$ cat src/rtl/pos_pi_controller.sv
// Sequential sign-magnitude proportional pose controller with dwell-qualified goal detection.
// Optional integral path enabled by defining POS_PI_CONTROLLER_INTEGRAL_EN.
module pos_pi_controller #(
  parameter int                 N_WIDTH    = 17,
  parameter int                 Q_WIDTH    = 8,
  parameter logic [N_WIDTH-1:0] KP         = 17'h00080,
  parameter logic [N_WIDTH-1:0] VMAX       = 17'h00100,
  parameter logic [N_WIDTH-1:0] TOL_XY     = 17'h00010,
  parameter logic [N_WIDTH-1:0] TOL_TH     = 17'h00010,
  parameter int                 GOAL_DWELL = 3
) (
  input  logic               POS_PI_CONTROLLER_CLOCK_50,
  input  logic               POS_PI_CONTROLLER_RESET_InLow,
  input  logic               POS_PI_CONTROLLER_START_InHigh,
  input  logic [N_WIDTH-1:0] POS_PI_CONTROLLER_TARGETX_InBus,
  input  logic [N_WIDTH-1:0] POS_PI_CONTROLLER_TARGETY_InBus,
  input  logic [N_WIDTH-1:0] POS_PI_CONTROLLER_TARGETTHETA_InBus,
  input  logic [N_WIDTH-1:0] POS_PI_CONTROLLER_CURRENTX_InBus,
  input  logic [N_WIDTH-1:0] POS_PI_CONTROLLER_CURRENTY_InBus,
  input  logic [N_WIDTH-1:0] POS_PI_CONTROLLER_CURRENTTHETA_InBus,
  output logic               POS_PI_CONTROLLER_BUSY_OutHigh,
  output logic               POS_PI_CONTROLLER_DONE_OutHigh,
  output logic               POS_PI_CONTROLLER_GOAL_OutLow,
  output logic [N_WIDTH-1:0] POS_PI_CONTROLLER_ERROR_X_OutBus,
  output logic [N_WIDTH-1:0] POS_PI_CONTROLLER_ERROR_Y_OutBus,
  output logic [N_WIDTH-1:0] POS_PI_CONTROLLER_VX_OutBus,
  output logic [N_WIDTH-1:0] POS_PI_CONTROLLER_VY_OutBus,
  output logic [N_WIDTH-1:0] POS_PI_CONTROLLER_WZ_OutBus
);

  localparam int         MSB   = N_WIDTH - 1;
  localparam int         MAGW  = N_WIDTH - 1;
  localparam logic [7:0] DWELL = 8'(GOAL_DWELL);

  typedef logic [N_WIDTH-1:0] smWord;
  typedef logic [MAGW-1:0]    smMag;

  typedef enum logic [2:0] {
    IDLE,
    SUB,
    MUL,
    SAT,
`ifdef POS_PI_CONTROLLER_INTEGRAL_EN
    INTEG,
`endif
    UPD
  } stateT;

  logic  clk, rstN, start;
  stateT state, stateNext;
  smWord tgtX, tgtY, tgtTh, curX, curY, curTh;
  smWord errX, errY, errTh;
  smWord velX, velY, velZ;
  smWord errXOut, errYOut, vxOut, vyOut, wzOut;
  logic  doneReg, busy, inTol, goalNext;
  logic [7:0] dwellCnt, dwellNext;

  assign clk   = POS_PI_CONTROLLER_CLOCK_50;
  assign rstN  = POS_PI_CONTROLLER_RESET_InLow;
  assign start = POS_PI_CONTROLLER_START_InHigh;

  // Magnitudes add when signs agree (clamping on carry), otherwise the larger one wins the sign.
  function automatic smWord smAdd(input smWord a, input smWord b);
    logic [N_WIDTH-1:0] sum;
    smMag mag;
    logic sgn;
    sum = {1'b0, a[MAGW-1:0]} + {1'b0, b[MAGW-1:0]};
    if (a[MSB] == b[MSB]) begin
      mag = sum[MSB] ? '1 : sum[MAGW-1:0];
      sgn = a[MSB];
    end else if (a[MAGW-1:0] >= b[MAGW-1:0]) begin
      mag = a[MAGW-1:0] - b[MAGW-1:0];
      sgn = a[MSB];
    end else begin
      mag = b[MAGW-1:0] - a[MAGW-1:0];
      sgn = b[MSB];
    end
    if (mag == '0) sgn = 1'b0;
    return {sgn, mag};
  endfunction

  function automatic smWord smNeg(input smWord a);
    return {~a[MSB], a[MAGW-1:0]};
  endfunction

  function automatic smWord smMul(input smWord e);
    logic [2*N_WIDTH-1:0] prod;
    smMag mag;
    prod = {{(N_WIDTH+1){1'b0}}, e[MAGW-1:0]} * {{(N_WIDTH+1){1'b0}}, KP[MAGW-1:0]};
    mag  = (|prod[2*N_WIDTH-1:MAGW+Q_WIDTH]) ? '1 : prod[MAGW-1+Q_WIDTH:Q_WIDTH];
    return {e[MSB] ^ KP[MSB], mag};
  endfunction

  function automatic smWord smSat(input smWord v);
    if (v[MAGW-1:0] > VMAX[MAGW-1:0]) return {v[MSB], VMAX[MAGW-1:0]};
    if (v[MAGW-1:0] == '0)            return '0;
    return v;
  endfunction

`ifdef POS_PI_CONTROLLER_INTEGRAL_EN
  smWord accX, accY, accZ, accXNext, accYNext, accZNext;

  // Arithmetic shift of a sign-magnitude word: shift the magnitude, keep the sign.
  function automatic smWord smShr4(input smWord a);
    return {a[MSB], a[MAGW-1:0] >> 4};
  endfunction

  assign accXNext = smSat(smAdd(accX, errX));
  assign accYNext = smSat(smAdd(accY, errY));
  assign accZNext = smSat(smAdd(accZ, errTh));
`endif

  assign inTol = (errX[MAGW-1:0]  <= TOL_XY[MAGW-1:0]) &&
                 (errY[MAGW-1:0]  <= TOL_XY[MAGW-1:0]) &&
                 (errTh[MAGW-1:0] <= TOL_TH[MAGW-1:0]);
  assign dwellNext = !inTol ? 8'd0 : (dwellCnt == DWELL) ? dwellCnt : dwellCnt + 8'd1;
  assign goalNext  = (dwellNext == DWELL);

  always_ff @(posedge clk or negedge rstN) begin
    // NOTE: sequential state always uses <= so every register sees pre-edge values.
    if (!rstN) state <= IDLE;
    else       state <= stateNext;
  end

  always_comb begin
    // NOTE: defaults first so no path through the case leaves a signal unassigned (no latch).
    stateNext = state;
    busy      = (state != IDLE);
    unique case (state)
      IDLE:  if (start) stateNext = SUB;
      SUB:   stateNext = MUL;
      MUL:   stateNext = SAT;
`ifdef POS_PI_CONTROLLER_INTEGRAL_EN
      SAT:   stateNext = INTEG;
      INTEG: stateNext = UPD;
`else
      SAT:   stateNext = UPD;
`endif
      UPD:   stateNext = IDLE;
      default: stateNext = IDLE;
    endcase
  end

  always_ff @(posedge clk or negedge rstN) begin
    // NOTE: pipeline registers are reset as well, so an aborted computation leaves nothing behind.
    if (!rstN) begin
      {tgtX, tgtY, tgtTh, curX, curY, curTh} <= '0;
      {errX, errY, errTh, velX, velY, velZ}   <= '0;
      {errXOut, errYOut, vxOut, vyOut, wzOut} <= '0;
      dwellCnt <= '0;
      doneReg  <= 1'b0;
`ifdef POS_PI_CONTROLLER_INTEGRAL_EN
      {accX, accY, accZ} <= '0;
`endif
    end else begin
      doneReg <= 1'b0;
      case (state)
        IDLE: if (start) begin
          tgtX  <= POS_PI_CONTROLLER_TARGETX_InBus;
          tgtY  <= POS_PI_CONTROLLER_TARGETY_InBus;
          tgtTh <= POS_PI_CONTROLLER_TARGETTHETA_InBus;
          curX  <= POS_PI_CONTROLLER_CURRENTX_InBus;
          curY  <= POS_PI_CONTROLLER_CURRENTY_InBus;
          curTh <= POS_PI_CONTROLLER_CURRENTTHETA_InBus;
        end
        SUB: begin
          errX  <= smAdd(tgtX,  smNeg(curX));
          errY  <= smAdd(tgtY,  smNeg(curY));
          errTh <= smAdd(tgtTh, smNeg(curTh));
        end
        MUL: begin
          velX <= smMul(errX);
          velY <= smMul(errY);
          velZ <= smMul(errTh);
        end
        SAT: begin
          velX <= smSat(velX);
          velY <= smSat(velY);
          velZ <= smSat(velZ);
        end
`ifdef POS_PI_CONTROLLER_INTEGRAL_EN
        INTEG: begin
          accX <= accXNext;
          accY <= accYNext;
          accZ <= accZNext;
          velX <= smSat(smAdd(velX, smShr4(accXNext)));
          velY <= smSat(smAdd(velY, smShr4(accYNext)));
          velZ <= smSat(smAdd(velZ, smShr4(accZNext)));
        end
`endif
        UPD: begin
          errXOut  <= errX;
          errYOut  <= errY;
          dwellCnt <= dwellNext;
          vxOut    <= goalNext ? '0 : velX;
          vyOut    <= goalNext ? '0 : velY;
          wzOut    <= goalNext ? '0 : velZ;
          doneReg  <= 1'b1;
`ifdef POS_PI_CONTROLLER_INTEGRAL_EN
          if (goalNext) {accX, accY, accZ} <= '0;
`endif
        end
        default: ;
      endcase
    end
  end

  assign POS_PI_CONTROLLER_BUSY_OutHigh    = busy;
  assign POS_PI_CONTROLLER_DONE_OutHigh    = doneReg;
  assign POS_PI_CONTROLLER_GOAL_OutLow     = (dwellCnt != DWELL);
  assign POS_PI_CONTROLLER_ERROR_X_OutBus  = errXOut;
  assign POS_PI_CONTROLLER_ERROR_Y_OutBus  = errYOut;
  assign POS_PI_CONTROLLER_VX_OutBus       = vxOut;
  assign POS_PI_CONTROLLER_VY_OutBus       = vyOut;
  assign POS_PI_CONTROLLER_WZ_OutBus       = wzOut;

endmodule

$ cat config.mk
export PLATFORM = asap7
export DESIGN_NAME = pos_pi_controller
export DESIGN_NICKNAME = d
export VERILOG_FILES = /design/src/rtl/pos_pi_controller.sv
export SDC_FILE = /design/constraint.sdc
export NUM_CORES = 1
export LEC_CHECK = 0
export ABC_AREA = 0
export ABC_CLOCK_PERIOD_IN_PS = 390
export BUFFER_PORTS_ARGS = -buffer_cell BUFx2_ASAP7_75t_R
export CORE_AREA = 1 1 30.7 25
export CORNER = BC
export CTS_CLUSTER_SIZE = 28
export DETAILED_ROUTE_END_ITERATION = 7
export DIE_AREA = 0 0 31.7 26
export GPL_TIMING_DRIVEN = 1
export PLACE_DENSITY_LB_ADDON = 0.25
export SYNTH_ARGS = -nofsm -noshare
export SYNTH_HDL_FRONTEND = slang
export SYNTH_SLANG_ARGS = --single-unit
export TNS_END_PERCENT = 1
$ cat constraint.sdc
# times in ps, capacitances in fF
create_clock -name POS_PI_CONTROLLER_CLOCK_50 -period 390 [get_ports POS_PI_CONTROLLER_CLOCK_50]
set_input_delay 39 -clock POS_PI_CONTROLLER_CLOCK_50 [delete_from_list [all_inputs] [get_ports POS_PI_CONTROLLER_CLOCK_50]]
set_output_delay 39 -clock POS_PI_CONTROLLER_CLOCK_50 [all_outputs]
set_load 1 [all_outputs]
==> results of run 1 <==
registers in the layout (all words and copies together), names as in the netlist:
signal                            count
curTh                                17
state                                 3
POS_PI_CONTROLLER_ERROR_Y_OutBus     17
velZ                                 16
POS_PI_CONTROLLER_ERROR_X_OutBus     17
velX                                 16
errX                                 17
errY                                 17
POS_PI_CONTROLLER_VX_OutBus          16
tgtX                                 17
POS_PI_CONTROLLER_DONE_OutHigh        1
velY                                 16
errTh                                17
curX                                 17
POS_PI_CONTROLLER_VY_OutBus          16
curY                                 17
tgtTh                                17
dwellCnt                              8
tgtY                                 17
POS_PI_CONTROLLER_WZ_OutBus          16
cell usage in the layout, fill, tap and decap left out, types with 36 or more instances in the layout:
master / synthesis / final
OAI22x1: 68 / 68
AO32x1: 46 / 46
OA211x2: 54 / 54
OAI21x1: 78 / 78
AND3x1: 56 / 56
NOR2x1: 154 / 154
AO21x1: 190 / 190
AND2x2: 113 / 112
AND4x1: 36 / 36
INVx1: 255 / 254
OA21x2: 146 / 146
XNOR2x2: 61 / 61
OR2x2: 60 / 60
AOI21x1: 49 / 49
TIEHIx1: 1 / 295
NAND2x1: 159 / 158
BUFx3: 7 / 85
BUFx2: 155 / 419
MAJx2: 68 / 68
DFFASRHQNx1: 295 / 295
OR3x1: 72 / 71
routing by layer:
metal	vias to the layer above	part of all wire, %
M7	-	0
M6	0	0
M5	0	1.8
M4	144	13
M3	1725	44
M2	13888	42
M1	9189	-
cell families after synthesis:
group	Yosys count	share of synthesized area, %
buffers and inverters	427	7.75
and+or+nand+nor	715	20.7
adders and majority gates	77	3.41
xor gates and xnor gates	79	4.02
AOI/OAI and AO/OA	762	28.6
other	2	0.0278
DFF	295	35.5
cell type report:
cell class                 instances  area [um^2]  area share, %
sequential                       295          112           30.4
tap                              221         6.44           1.75
clock inverter                     9         1.36          0.369
tie                              298         13.0           3.54
inverter                         255         11.2           3.04
timing repair buffer             512         39.4           10.7
multi-input combinational       1633          179           48.7
clock buffer                      21         5.55           1.51
what timing repair did:
action                     in CTS  in global routing
hold buffers                  222                  6
setup buffers                   0                  1
hold endpoints to repair      174                  6
setup endpoints to repair       0                  2
gates resized for setup         0                  1
worst max-delay path: stages, from the launching register on:
cell         delay (ps)
DFFASRHQNx1          59
OR2x2                26
FAx1                 15
INVx1                14
MAJx2                23
OA211x2              26
OR4x1                36
OA211x2              29
OR2x2                30
AND2x2               22
OR4x2                33
AND5x1               19
AND5x1               19
AOI21x1               8
metrics by stage:
step / area (um^2) / setup slack, ps
global placement: 344 / 20.1
finish: 368 / 11.6
CTS: 367 / 12.5
floorplan: 328 / 9.32
global route: 368 / 1.32
detailed placement: 344 / 16.9
worst max path at each step:
| stage | end | cells after the start |
|---|---|---|
| 2_1_floorplan | errTh[16]$_DFFE_PN0P_ | 14 |
| 3_3_place_gp | errX[16]$_DFFE_PN0P_ | 14 |
| 3_5_place_dp | errX[16]$_DFFE_PN0P_ | 14 |
| 4_1_cts | errX[16]$_DFFE_PN0P_ | 14 |
| 5_1_grt | errX[16]$_DFFE_PN0P_ | 14 |
| 6_report | errY[16]$_DFFE_PN0P_ | 13 |
==> impl.org, run 1 <==
** Drt
- Wire length on M3 :: 3390 um
- Starting DRC count in detailed routing :: 812
- DRC violation count after routing :: 0
- Post-detailed-routing wire length :: 7790 um
- Via total after detailed routing :: 24946
- Detailed Routing Iterations Pass 1 :: 4
- M4 Routed Length :: 984 um
- Via count normalized by instance count :: 7.69
- Wirelength per Cell :: 2.40 um
- For this block, wires on M2 add up to 3280 um.
- Antenna-violating nets left :: 0

** STA
- Final setup violation count :: 0
- Final hold analysis gives a worst-case slack of 3.95 ps.
- Shortest period the worst path allows :: 378 ps
- Slew headroom :: 22.9%
- Setup repair after global routing left no endpoint under its margin.
- Post-route clock skew :: 7.00 ps
- The final number of max-transition violations was 0.
- Total negative setup slack :: 0 ps
- Final-report hold violation count :: 0
- Final Cycle Share :: 97.0%
- At the pin with the least slew margin, the transition time is 247 ps.
- Fmax :: 2640 MHz

** GRT
- The first global-routing pass estimated 12000 um of wire.
- For this run, global-route usage on M2 was measured as 31.0%.
- Global routing used 19.6% of the available M3 tracks.
- Global routing consumed, over all layers together, 11.1% of the routing resources.
- Overflow after GRT :: 0
- Entering global routing, the biggest net connects 74 pins.
- M4 layer usage reported by global route :: 2.69%
- In this run the most used layer during global routing was M2.
- The via count of the first global-routing pass was 21808.

** Logic synthesis
- For this run, the leading register cell type out of synthesis is DFFASRHQNx1.
- Cell Area, Synth :: 315 um^2
- Fraction of post-synthesis cell area in the top cell type by area :: 35.5%
- Post-synth top area cell :: DFFASRHQNx1
- Synthesized flop and latch total :: 295
- For this run, the number of Yosys warnings is 1.
- Each instance of the synthesized netlist takes up on average 0.134 um^2.
- Ranking of synthesized cells by area :: DFFASRHQNx1, AO21x1, OA21x2
- Yosys instantiated no cell more often than DFFASRHQNx1.
- Sequential area share after synthesis :: 35.5%
- Cell count after synthesis :: 2357
- Synthesis instantiated 53 different standard cells from the library.
- Post-synthesis async set-or-reset flop share :: 100%
- Top cells by instance count after synthesis :: DFFASRHQNx1, INVx1, AO21x1, NAND2x1, BUFx2

** Setup path
- For the worst flop-to-flop path, the logic depth is 13.
- Reg-to-reg startpoint :: curY[0]$_DFFE_PN0P_
- For the worst setup path, the data required time is 445 ps.
- The setup path with the least slack is of type flop to flop.
- The most critical setup path has its startpoint at curY[0]$_DFFE_PN0P_.
- CP Launch Type :: flop
- Across all register-to-register paths, the minimum setup slack is 12 ps.
- Critical Path AT :: 433 ps
- STA classifies the critical path endpoint as a flop.
- The worst register-to-register path ends at errY[16]$_DFFE_PN0P_.
- Highest fanout seen on the critical path :: 14

** CTS
- CTS tree :: built
- Clock tree synthesis selected as its root buffer the cell BUFx8.
- In this run, CTS created clock tree buffers numbering 18.
- No sink is reached through more buffers than the 3 on the longest clock path.
- Clock-pin slew was measured on the worst setup and hold paths at 16 ps.
- The later pin in the worst-skew pair is clocked with a latency of 70 ps.
- CTS sink cnt :: 295
- CTS built an H-tree with a depth of 1.

** Finish
- Cells fill 52.2% of the core in the end.
- Count of placed standard cells in the final layout, fillers left out :: 3244
- The post-route netlist has 37.2% of its cells at a drive strength greater than 1.
- Total Nets Final :: 3127
- Area Overhead vs Synth :: 16.7%
- 0 antenna diodes ended up in the layout.
- Number of filler cells placed in the layout :: 3712

** Flow run
- The tool flagged a number of max-cap violations equal to 0.

** Floorplanning
- The region available for standard cell placement spans 704 um^2.
- Area enclosed by the die boundary :: 824 um^2
- I/O pin total :: 193
- Height of the chip :: 26 um
- For this configuration, the core starts out at a cell density of 44.7%.
- From left edge to right edge, the die measures 31.7 um.
- The floorplan has 88 rows.

** Placement
- The wire-length estimate of the detail-placed layout is 6020 um.
- Total placed cells including tap cells :: 2985
- Global placer's final weighted congestion :: 0.615
- Count of port buffers added during placement :: 189

** Hold path
- Hold Crit Start :: POS_PI_CONTROLLER_TARGETY_InBus[14]
- Endpoint with the worst hold slack :: tgtY[14]$_DFFE_PN0P_
- The worst hold path belongs to the class input pin to flop.
- Along the worst hold path, the cell count comes to 4.

** Run status
- The flow ran to the end, and the final reports show no timing, DRC or antenna violations.
Power of run 1 is not shown: default switching activity piles up to over one toggle a cycle in this logic, so the estimate is an artifact.
==> run 2, diff against run 1 <==
==> constraint.sdc (replaced) <==
# times in ps, capacitances in fF
create_clock -name POS_PI_CONTROLLER_CLOCK_50 -period 390 [get_ports POS_PI_CONTROLLER_CLOCK_50]
set_input_delay 78 -clock POS_PI_CONTROLLER_CLOCK_50 [delete_from_list [all_inputs] [get_ports POS_PI_CONTROLLER_CLOCK_50]]
set_output_delay 78 -clock POS_PI_CONTROLLER_CLOCK_50 [all_outputs]
set_load 1 [all_outputs]
==> impl.org, run 2 (synthesis results as in run 1) <==
** Finish
- The antenna diode count came to 0 (unchanged).
- Highest-count cells in the layout ignoring fill and taps :: DFFASRHQNx1, TIEHIx1, INVx1 (was BUFx2, DFFASRHQNx1, TIEHIx1)
- Total Nets Final :: 2906 (was 3127)
- The sequential cell area came to 112 um^2 (unchanged).
- The total non-filler cell area in the finished layout is 353 um^2 (was 368 um^2).
- The area added between synthesis and finish is 12.0% (was 16.7%).
- The filler-free cell count of the finished design came to 3025 (was 3244).
- Number of filler cells placed in the layout :: 3694 (was 3712)
- Area used by multi-input combinational logic :: 179 um^2 (about the same)
- The share of post-route cells with drive strength above 1 was 32.3% (was 37.2%).

** Floorplanning
- The area of the die was 824 um^2 (unchanged).
- The top-level I/O count came to 193 (unchanged).
- The effective utilization at floorplan came to 44.7% (unchanged).
- The die outline height is 26 um (unchanged).
- The width of the die was 31.7 um (unchanged).
- Core region area :: 704 um^2 (unchanged)
- The standard-cell row count came to 88 (unchanged).

** Placement
- Detailed placement HPWL :: 6080 um (was 6020 um)
- Total placed cells including tap cells :: 2988 (was 2985)
- The setup slack at placement came to 15.7 ps (was 16.9 ps).
- Global placer's final weighted congestion :: 0.619 (was 0.615)
- Post-place instance area :: 344 um^2 (about the same)
- Count of port buffers added during placement :: 189 (unchanged)

** Setup path
- The data arrival time of the critical path was 442 ps (was 433 ps).
- The largest fanout of any net on the critical path was 10 (was 14).
- Critical Setup Path Class :: flop to flop (unchanged)
- The sort of element at the start of the critical path is a flop (unchanged).
- Worst-case register-to-register setup slack :: 10 ps (was 12 ps)
- WP data required :: 452 ps (was 445 ps)
- The combined buffer and inverter count along the critical path is 2 (was 1).
- List of cells traversed by the critical path: INVx1, AND2x2, FAx1, MAJx2, OA211x2, OA21x2, AO21x2, BUFx4f, OR2x2, AO21x1, AO32x1, OR5x1, OR4x1, AO22x2 (was OR2x2, FAx1, INVx1, MAJx2, OA211x2, OR4x1, OA211x2, OR2x2, AND2x2, OR4x2, AND5x1, AND5x1, AOI21x1).
- Slowest cell on crit path :: DFFASRHQNx1 (unchanged)
- The type of destination of the critical path was a flop (unchanged).
- The longest individual stage delay on the worst path was 51 ps (was 59 ps).
- Largest delay share family, worst path :: compound AO/OA/AOI/OAI gates (was simple AND/OR/NAND/NOR gates)

** CTS
- The CTS clock-pin slew for the worst setup and hold paths came to 13 ps (was 16 ps).
- The clock latency reported for the late side of the worst-skew pair came to 72 ps (was 70 ps).
- The clock tree root driver cell was BUFx8 (unchanged).
- The CTS H-tree depth was 1 (unchanged).
- Clock buffer count from CTS :: 18 (unchanged)
- The clock tree from TritonCTS is built (unchanged).
- CTS sink cnt :: 295 (unchanged)
- # hold bufs at CTS :: 0 (was 222)
- The maximum buffer depth of the clock tree is 3 (unchanged).

** Drt
- The count of antenna-violating nets left after detailed routing is 0 (unchanged).
- Via total after detailed routing :: 24129 (was 24946)
- M2 wire length :: 3290 um (was 3280 um)
- Via count normalized by instance count :: 7.98 (was 7.69)
- The M3 wire length is 3240 um (was 3390 um).
- Wirelength per Cell :: 2.53 um (was 2.40 um)
- M4 Routed Length :: 947 um (was 984 um)
- DRC violation count after routing :: 0 (unchanged)
- Post-detailed-routing wire length :: 7640 um (was 7790 um)
- The number of search-and-repair iterations in the first detailed-routing pass is 7 (was 4).
- Starting DRC count in detailed routing :: 703 (was 812)

** STA
- The final number of max-transition violations was 0 (unchanged).
- Total negative setup slack :: 0 ps (unchanged)
- Final-report hold violation count :: 0 (unchanged)
- The total of endpoints with negative setup slack in the final report was 0 (unchanged).
- The final period utilization came to 97.4% (was 97.0%).
- The measured slew at the worst slew-check pin is 169 ps (was 247 ps).
- Setup slack of the critical path after layout :: 10.2 ps (was 11.6 ps)
- RSZ-0062 raised after global routing :: false (unchanged)
- The fmax was 2630 MHz (was 2640 MHz).
- Shortest period the worst path allows :: 380 ps (was 378 ps)
- Post-route clock skew :: 8.52 ps (was 7.00 ps)
- The worst-case headroom to the max-slew limit was 47.2% (was 22.9%).

** GRT
- The global-route wire length before repair was 11500 um (was 12000 um).
- Overflow after GRT :: 0 (unchanged)
- Vias in the first global route :: 20452 (was 21808)
- The total track usage is 10.8% (was 11.1%).
- Largest net degree at the start of global routing :: 70 (was 74)

** Run status
- Result of the run :: finished, final reports clean (unchanged)

** Flow run
- Reported max-cap violation count :: 0 (unchanged)

** Hold path
- Kind of path behind the tightest hold check :: input pin to async pin (was input pin to flop)
==> run 2: stage by stage <==
stage / util, % / hold WS, ps
after floorplan: - / 37.5
after global placement: 48.9 / 38.8
after global routing: 50.1 / 6.86
after CTS: 50.0 / 7.04
after detailed placement: 48.9 / 39.0
final: 50.1 / 8.27
==> run 2: layout make-up <==
type	instances	share of cell area, %
clock inverters	8	0.504
tie cells	298	3.69
inverters	255	3.17
clock buffers	24	1.78
well taps	221	1.83
multi-input cells	1633	50.8
flip-flops and latches	295	31.7
repair buffers	291	6.58
==> run 2: path summary, 6_finish.rpt <==
kind	from	to	cells past startpoint
worst min-delay path	POS_PI_CONTROLLER_RESET_InLow	POS_PI_CONTROLLER_ERROR_X_OutBus[7]$_DFFE_PN0P_	1
worst min register to register	velZ[6]$_DFFE_PN0P_	POS_PI_CONTROLLER_WZ_OutBus[6]$_DFFE_PN0P_	1
worst max-delay path	curX[0]$_DFFE_PN0P_	errX[16]$_DFFE_PN0P_	14
min in group POS_PI_CONTROLLER_CLOCK_50	POS_PI_CONTROLLER_TARGETY_InBus[11]	tgtY[11]$_DFFE_PN0P_	2
max in group asynchronous	POS_PI_CONTROLLER_RESET_InLow	curTh[5]$_DFFE_PN0P_	2
worst max register to register	curX[0]$_DFFE_PN0P_	errX[16]$_DFFE_PN0P_	14
==> run 2: layer usage <==
layer | vias to the layer above | GRT usage (%) | share of wire (%)
M1 | 8750 | - | -
M2 | 13505 | 30.4 | 43
M3 | 1710 | 18.5 | 42
M4 | 162 | 2.71 | 12
M5 | 2 | 1.40 | 2.0
M6 | 0 | 0 | 0
M7 | - | 0 | 0
==> run 2: repair_timing <==
action                     4_1_cts  5_1_grt
setup buffers                    0        5
setup endpoints to repair        0        2
gates resized for setup          0        3
Power of run 2 is left out for the same reason.
==> run 3, diff against run 2 <==
--- a/config.mk
+++ b/config.mk
@@ -8,11 +8,11 @@
 export ABC_AREA = 0
 export ABC_CLOCK_PERIOD_IN_PS = 390
 export BUFFER_PORTS_ARGS = -buffer_cell BUFx2_ASAP7_75t_R
-export CORE_AREA = 1 1 30.7 25
+export CORE_AREA = 1 1 30.1 24.5
 export CORNER = BC
 export CTS_CLUSTER_SIZE = 28
 export DETAILED_ROUTE_END_ITERATION = 7
-export DIE_AREA = 0 0 31.7 26
+export DIE_AREA = 0 0 31.1 25.5
 export GPL_TIMING_DRIVEN = 1
 export PLACE_DENSITY_LB_ADDON = 0.25
 export SYNTH_ARGS = -nofsm -noshare
==> impl.org, run 3 (synthesis results as in run 1) <==
** STA
- Slew headroom :: 30.9% (was 47.2%)
- Total negative setup slack :: 0 ps (unchanged)
- Final Cycle Share :: 97.3% (was 97.4%)
- The fmax was 2630 MHz (about the same).
- The number of failing hold endpoints at the final stage was 0 (unchanged).
- Total count of max-transition violations in the final report :: 0 (unchanged)
- The measured slew at the worst slew-check pin was 221 ps (was 169 ps).
- Min Hold Slack :: 8.77 ps (was 8.27 ps)
- Shortest period the worst path allows :: 380 ps (about the same)
- Final setup violation count :: 0 (unchanged)
- RSZ-0062 raised after global routing: false (unchanged).
- Post-route clock skew :: 8.30 ps (was 8.52 ps)

** Setup path
- The gate family responsible for the most delay along the worst path is simple AND/OR/NAND/NOR gates (was compound AO/OA/AOI/OAI gates).
- The type of destination of the critical path is a flop (unchanged).
- List of cells traversed by the critical path :: INVx1, NOR2x1, FAx1, MAJx2, OA211x2, OA21x2, NOR3x1, AO32x1, XOR2x2, OA211x2, AND5x1, AND5x1, AOI21x1 (was INVx1, AND2x2, FAx1, MAJx2, OA211x2, OA21x2, AO21x2, BUFx4f, OR2x2, AO21x1, AO32x1, OR5x1, OR4x1, AO22x2)
- Slowest cell on crit path :: DFFASRHQNx1 (unchanged)
- CP Launch Type :: flop (unchanged)
- The longest individual stage delay on the worst path is 52 ps (was 51 ps).
- Worst-case register-to-register setup slack :: 10 ps (about the same)
- The combined buffer and inverter count along the critical path came to 1 (was 2).
- Critical Setup Path Class :: flop to flop (unchanged)
- Highest fanout seen on the critical path :: 12 (was 10)
- The required time of the worst setup path is 453 ps (was 452 ps).
- The data arrival time of the critical path came to 442 ps (about the same).

** Finish
- Number of diodes :: 0 (unchanged)
- The total non-filler cell area in the finished layout is 352 um^2 (was 353 um^2).
- Area Overhead vs Synth :: 11.8% (was 12.0%)
- The number of nets in the final layout is 2901 (was 2906).
- The filler-free cell count of the finished design was 3015 (was 3025).
- The share of post-route cells with drive strength above 1 is 32.2% (was 32.3%).
- Highest-count cells in the layout ignoring fill and taps: DFFASRHQNx1, TIEHIx1, INVx1 (unchanged).
- Number of filler cells placed in the layout :: 3541 (was 3694)

** Floorplanning
- Starting density of the core :: 46.7% (was 44.7%)
- Number of standard-cell rows in the floorplan :: 86 (was 88)
- Area enclosed by the die boundary :: 793 um^2 (was 824 um^2)
- Core region area :: 675 um^2 (was 704 um^2)
- Die width :: 31.1 um (was 31.7 um)
- Height of the chip :: 25.5 um (was 26 um)
- The top-level I/O count came to 193 (unchanged).

** Placement
- Detailed placement HPWL :: 5950 um (was 6080 um)
- The placer's final routability congestion estimate is 0.623 (was 0.619).
- Count of port buffers added during placement :: 189 (unchanged)
- The cell area reported after detailed placement was 344 um^2 (about the same).
- Total placed cells including tap cells :: 2982 (was 2988)

** Drt
- The total number of vias is 23891 (was 24129).
- DRC violation count after routing :: 0 (unchanged)
- Antenna-violating nets left :: 0 (unchanged)
- The post-detailed-routing wire length was 7540 um (was 7640 um).
- Wirelength per Cell :: 2.50 um (was 2.53 um)
- The per-cell via count in the routed design is 7.92 (was 7.98).
- Starting DRC count in detailed routing :: 795 (was 703)
- Detailed Routing Iterations Pass 1 :: 4 (was 7)

** GRT
- The via count of the first global-routing pass came to 20721 (was 20452).
- All-Layer GR Usage :: 11.1% (was 10.8%)
- Overflow after GRT :: 0 (unchanged)
- Largest net degree at the start of global routing :: 95 (was 70)
- Global-route wire length before repair :: 11500 um (about the same)

** CTS
- Longest Clk Path Bufs :: 3 (unchanged)
- H-tree levels :: 1 (unchanged)
- Worst-path clk slew :: 12 ps (was 13 ps)
- The total clock buffers created by CTS was 18 (unchanged).
- The clock tree from TritonCTS is built (unchanged).
- # hold bufs at CTS :: 0 (unchanged)
- CTS sink cnt :: 295 (unchanged)
- Clock tree root driver cell :: BUFx8 (unchanged)
- Insertion delay of the later-clocked pin in the worst-skew pair :: 71 ps (was 72 ps)

** Run status
- Result of the run: finished, final reports clean (unchanged).

** Flow run
- Reported max-cap violation count :: 0 (unchanged)

** Hold path
- Kind of path behind the tightest hold check :: input pin to async pin (unchanged)
==> run 3: cell types whose count changed in the layout (fill, tap and decap cells not counted) <==
cell	change
BUFx3	-7
BUFx6f	+3
INVx5	-3
BUFx12	+2
INVx4	+2
BUFx2	-1
BUFx4f	-1
CKINVDCx6p67	-1
INVx3	+1
NOR3x1	+1
NOR3x2	-1
OR2x2	+1
OR2x6	-1
==> run 3: cell type report <==
type / instances / area (um^2) / share of cell area, %
Clock buffer: 25 / 6.69 / 1.90
Clock inverter: 7 / 1.37 / 0.389
Inverter: 255 / 11.2 / 3.17
Multi-Input combinational cell: 1633 / 179 / 50.8
Sequential cell: 295 / 112 / 31.7
Tap cell: 216 / 6.30 / 1.79
Tie cell: 298 / 13.0 / 3.70
Timing Repair Buffer: 286 / 22.9 / 6.51
==> run 3: metrics by stage <==
stage               setup WS [ps]  util, %
detailed placement           17.1     51.0
CTS                          12.6     52.2
global placement             21.2     51.0
floorplan                    9.32        -
finish                       10.5     52.2
global route                 2.55     52.2
==> run 3: what timing repair did <==
item                                    CTS  global route
endpoints found under the hold margin     0             0
gates resized for setup                   0             0
endpoints found under the setup margin    0             1
setup buffers                             0             1
==> run 3: path summary, 6_finish.rpt <==
kind	from	to	cells past startpoint
worst max-delay path	tgtY[0]$_DFFE_PN0P_	errY[16]$_DFFE_PN0P_	13
max in group asynchronous	POS_PI_CONTROLLER_RESET_InLow	errX[12]$_DFFE_PN0P_	2
worst min-delay path	POS_PI_CONTROLLER_RESET_InLow	curY[14]$_DFFE_PN0P_	1
min in group POS_PI_CONTROLLER_CLOCK_50	POS_PI_CONTROLLER_CURRENTX_InBus[14]	curX[14]$_DFFE_PN0P_	2
worst max register to register	tgtY[0]$_DFFE_PN0P_	errY[16]$_DFFE_PN0P_	13
worst min register to register	velZ[0]$_DFFE_PN0P_	POS_PI_CONTROLLER_WZ_OutBus[0]$_DFFE_PN0P_	1
==> run 3: worst register-to-register path, delay by kind of cell, from the launching register on <==
| family | cells | stage delay (ps) |
|---|---|---|
| buf+inv | 1 | 21 |
| flops | 1 | 52 |
| simple gates | 4 | 121 |
| fa+ha+maj | 2 | 49 |
| xor+xnor | 1 | 26 |
| compound gates | 5 | 105 |
==> run 3: metal layers <==
layer,routed length [um],global-route usage [%],up-vias,part of all wire [%]
M5,125,1.22,4,1.7
M3,3200,19.3,1800,43
M2,3160,30.9,13213,42
M7,0,0,-,0
M6,6,0.0786,0,0.080
M4,1040,3.53,133,14
M1,-,-,8741,-
Power of run 3 is left out for the same reason.
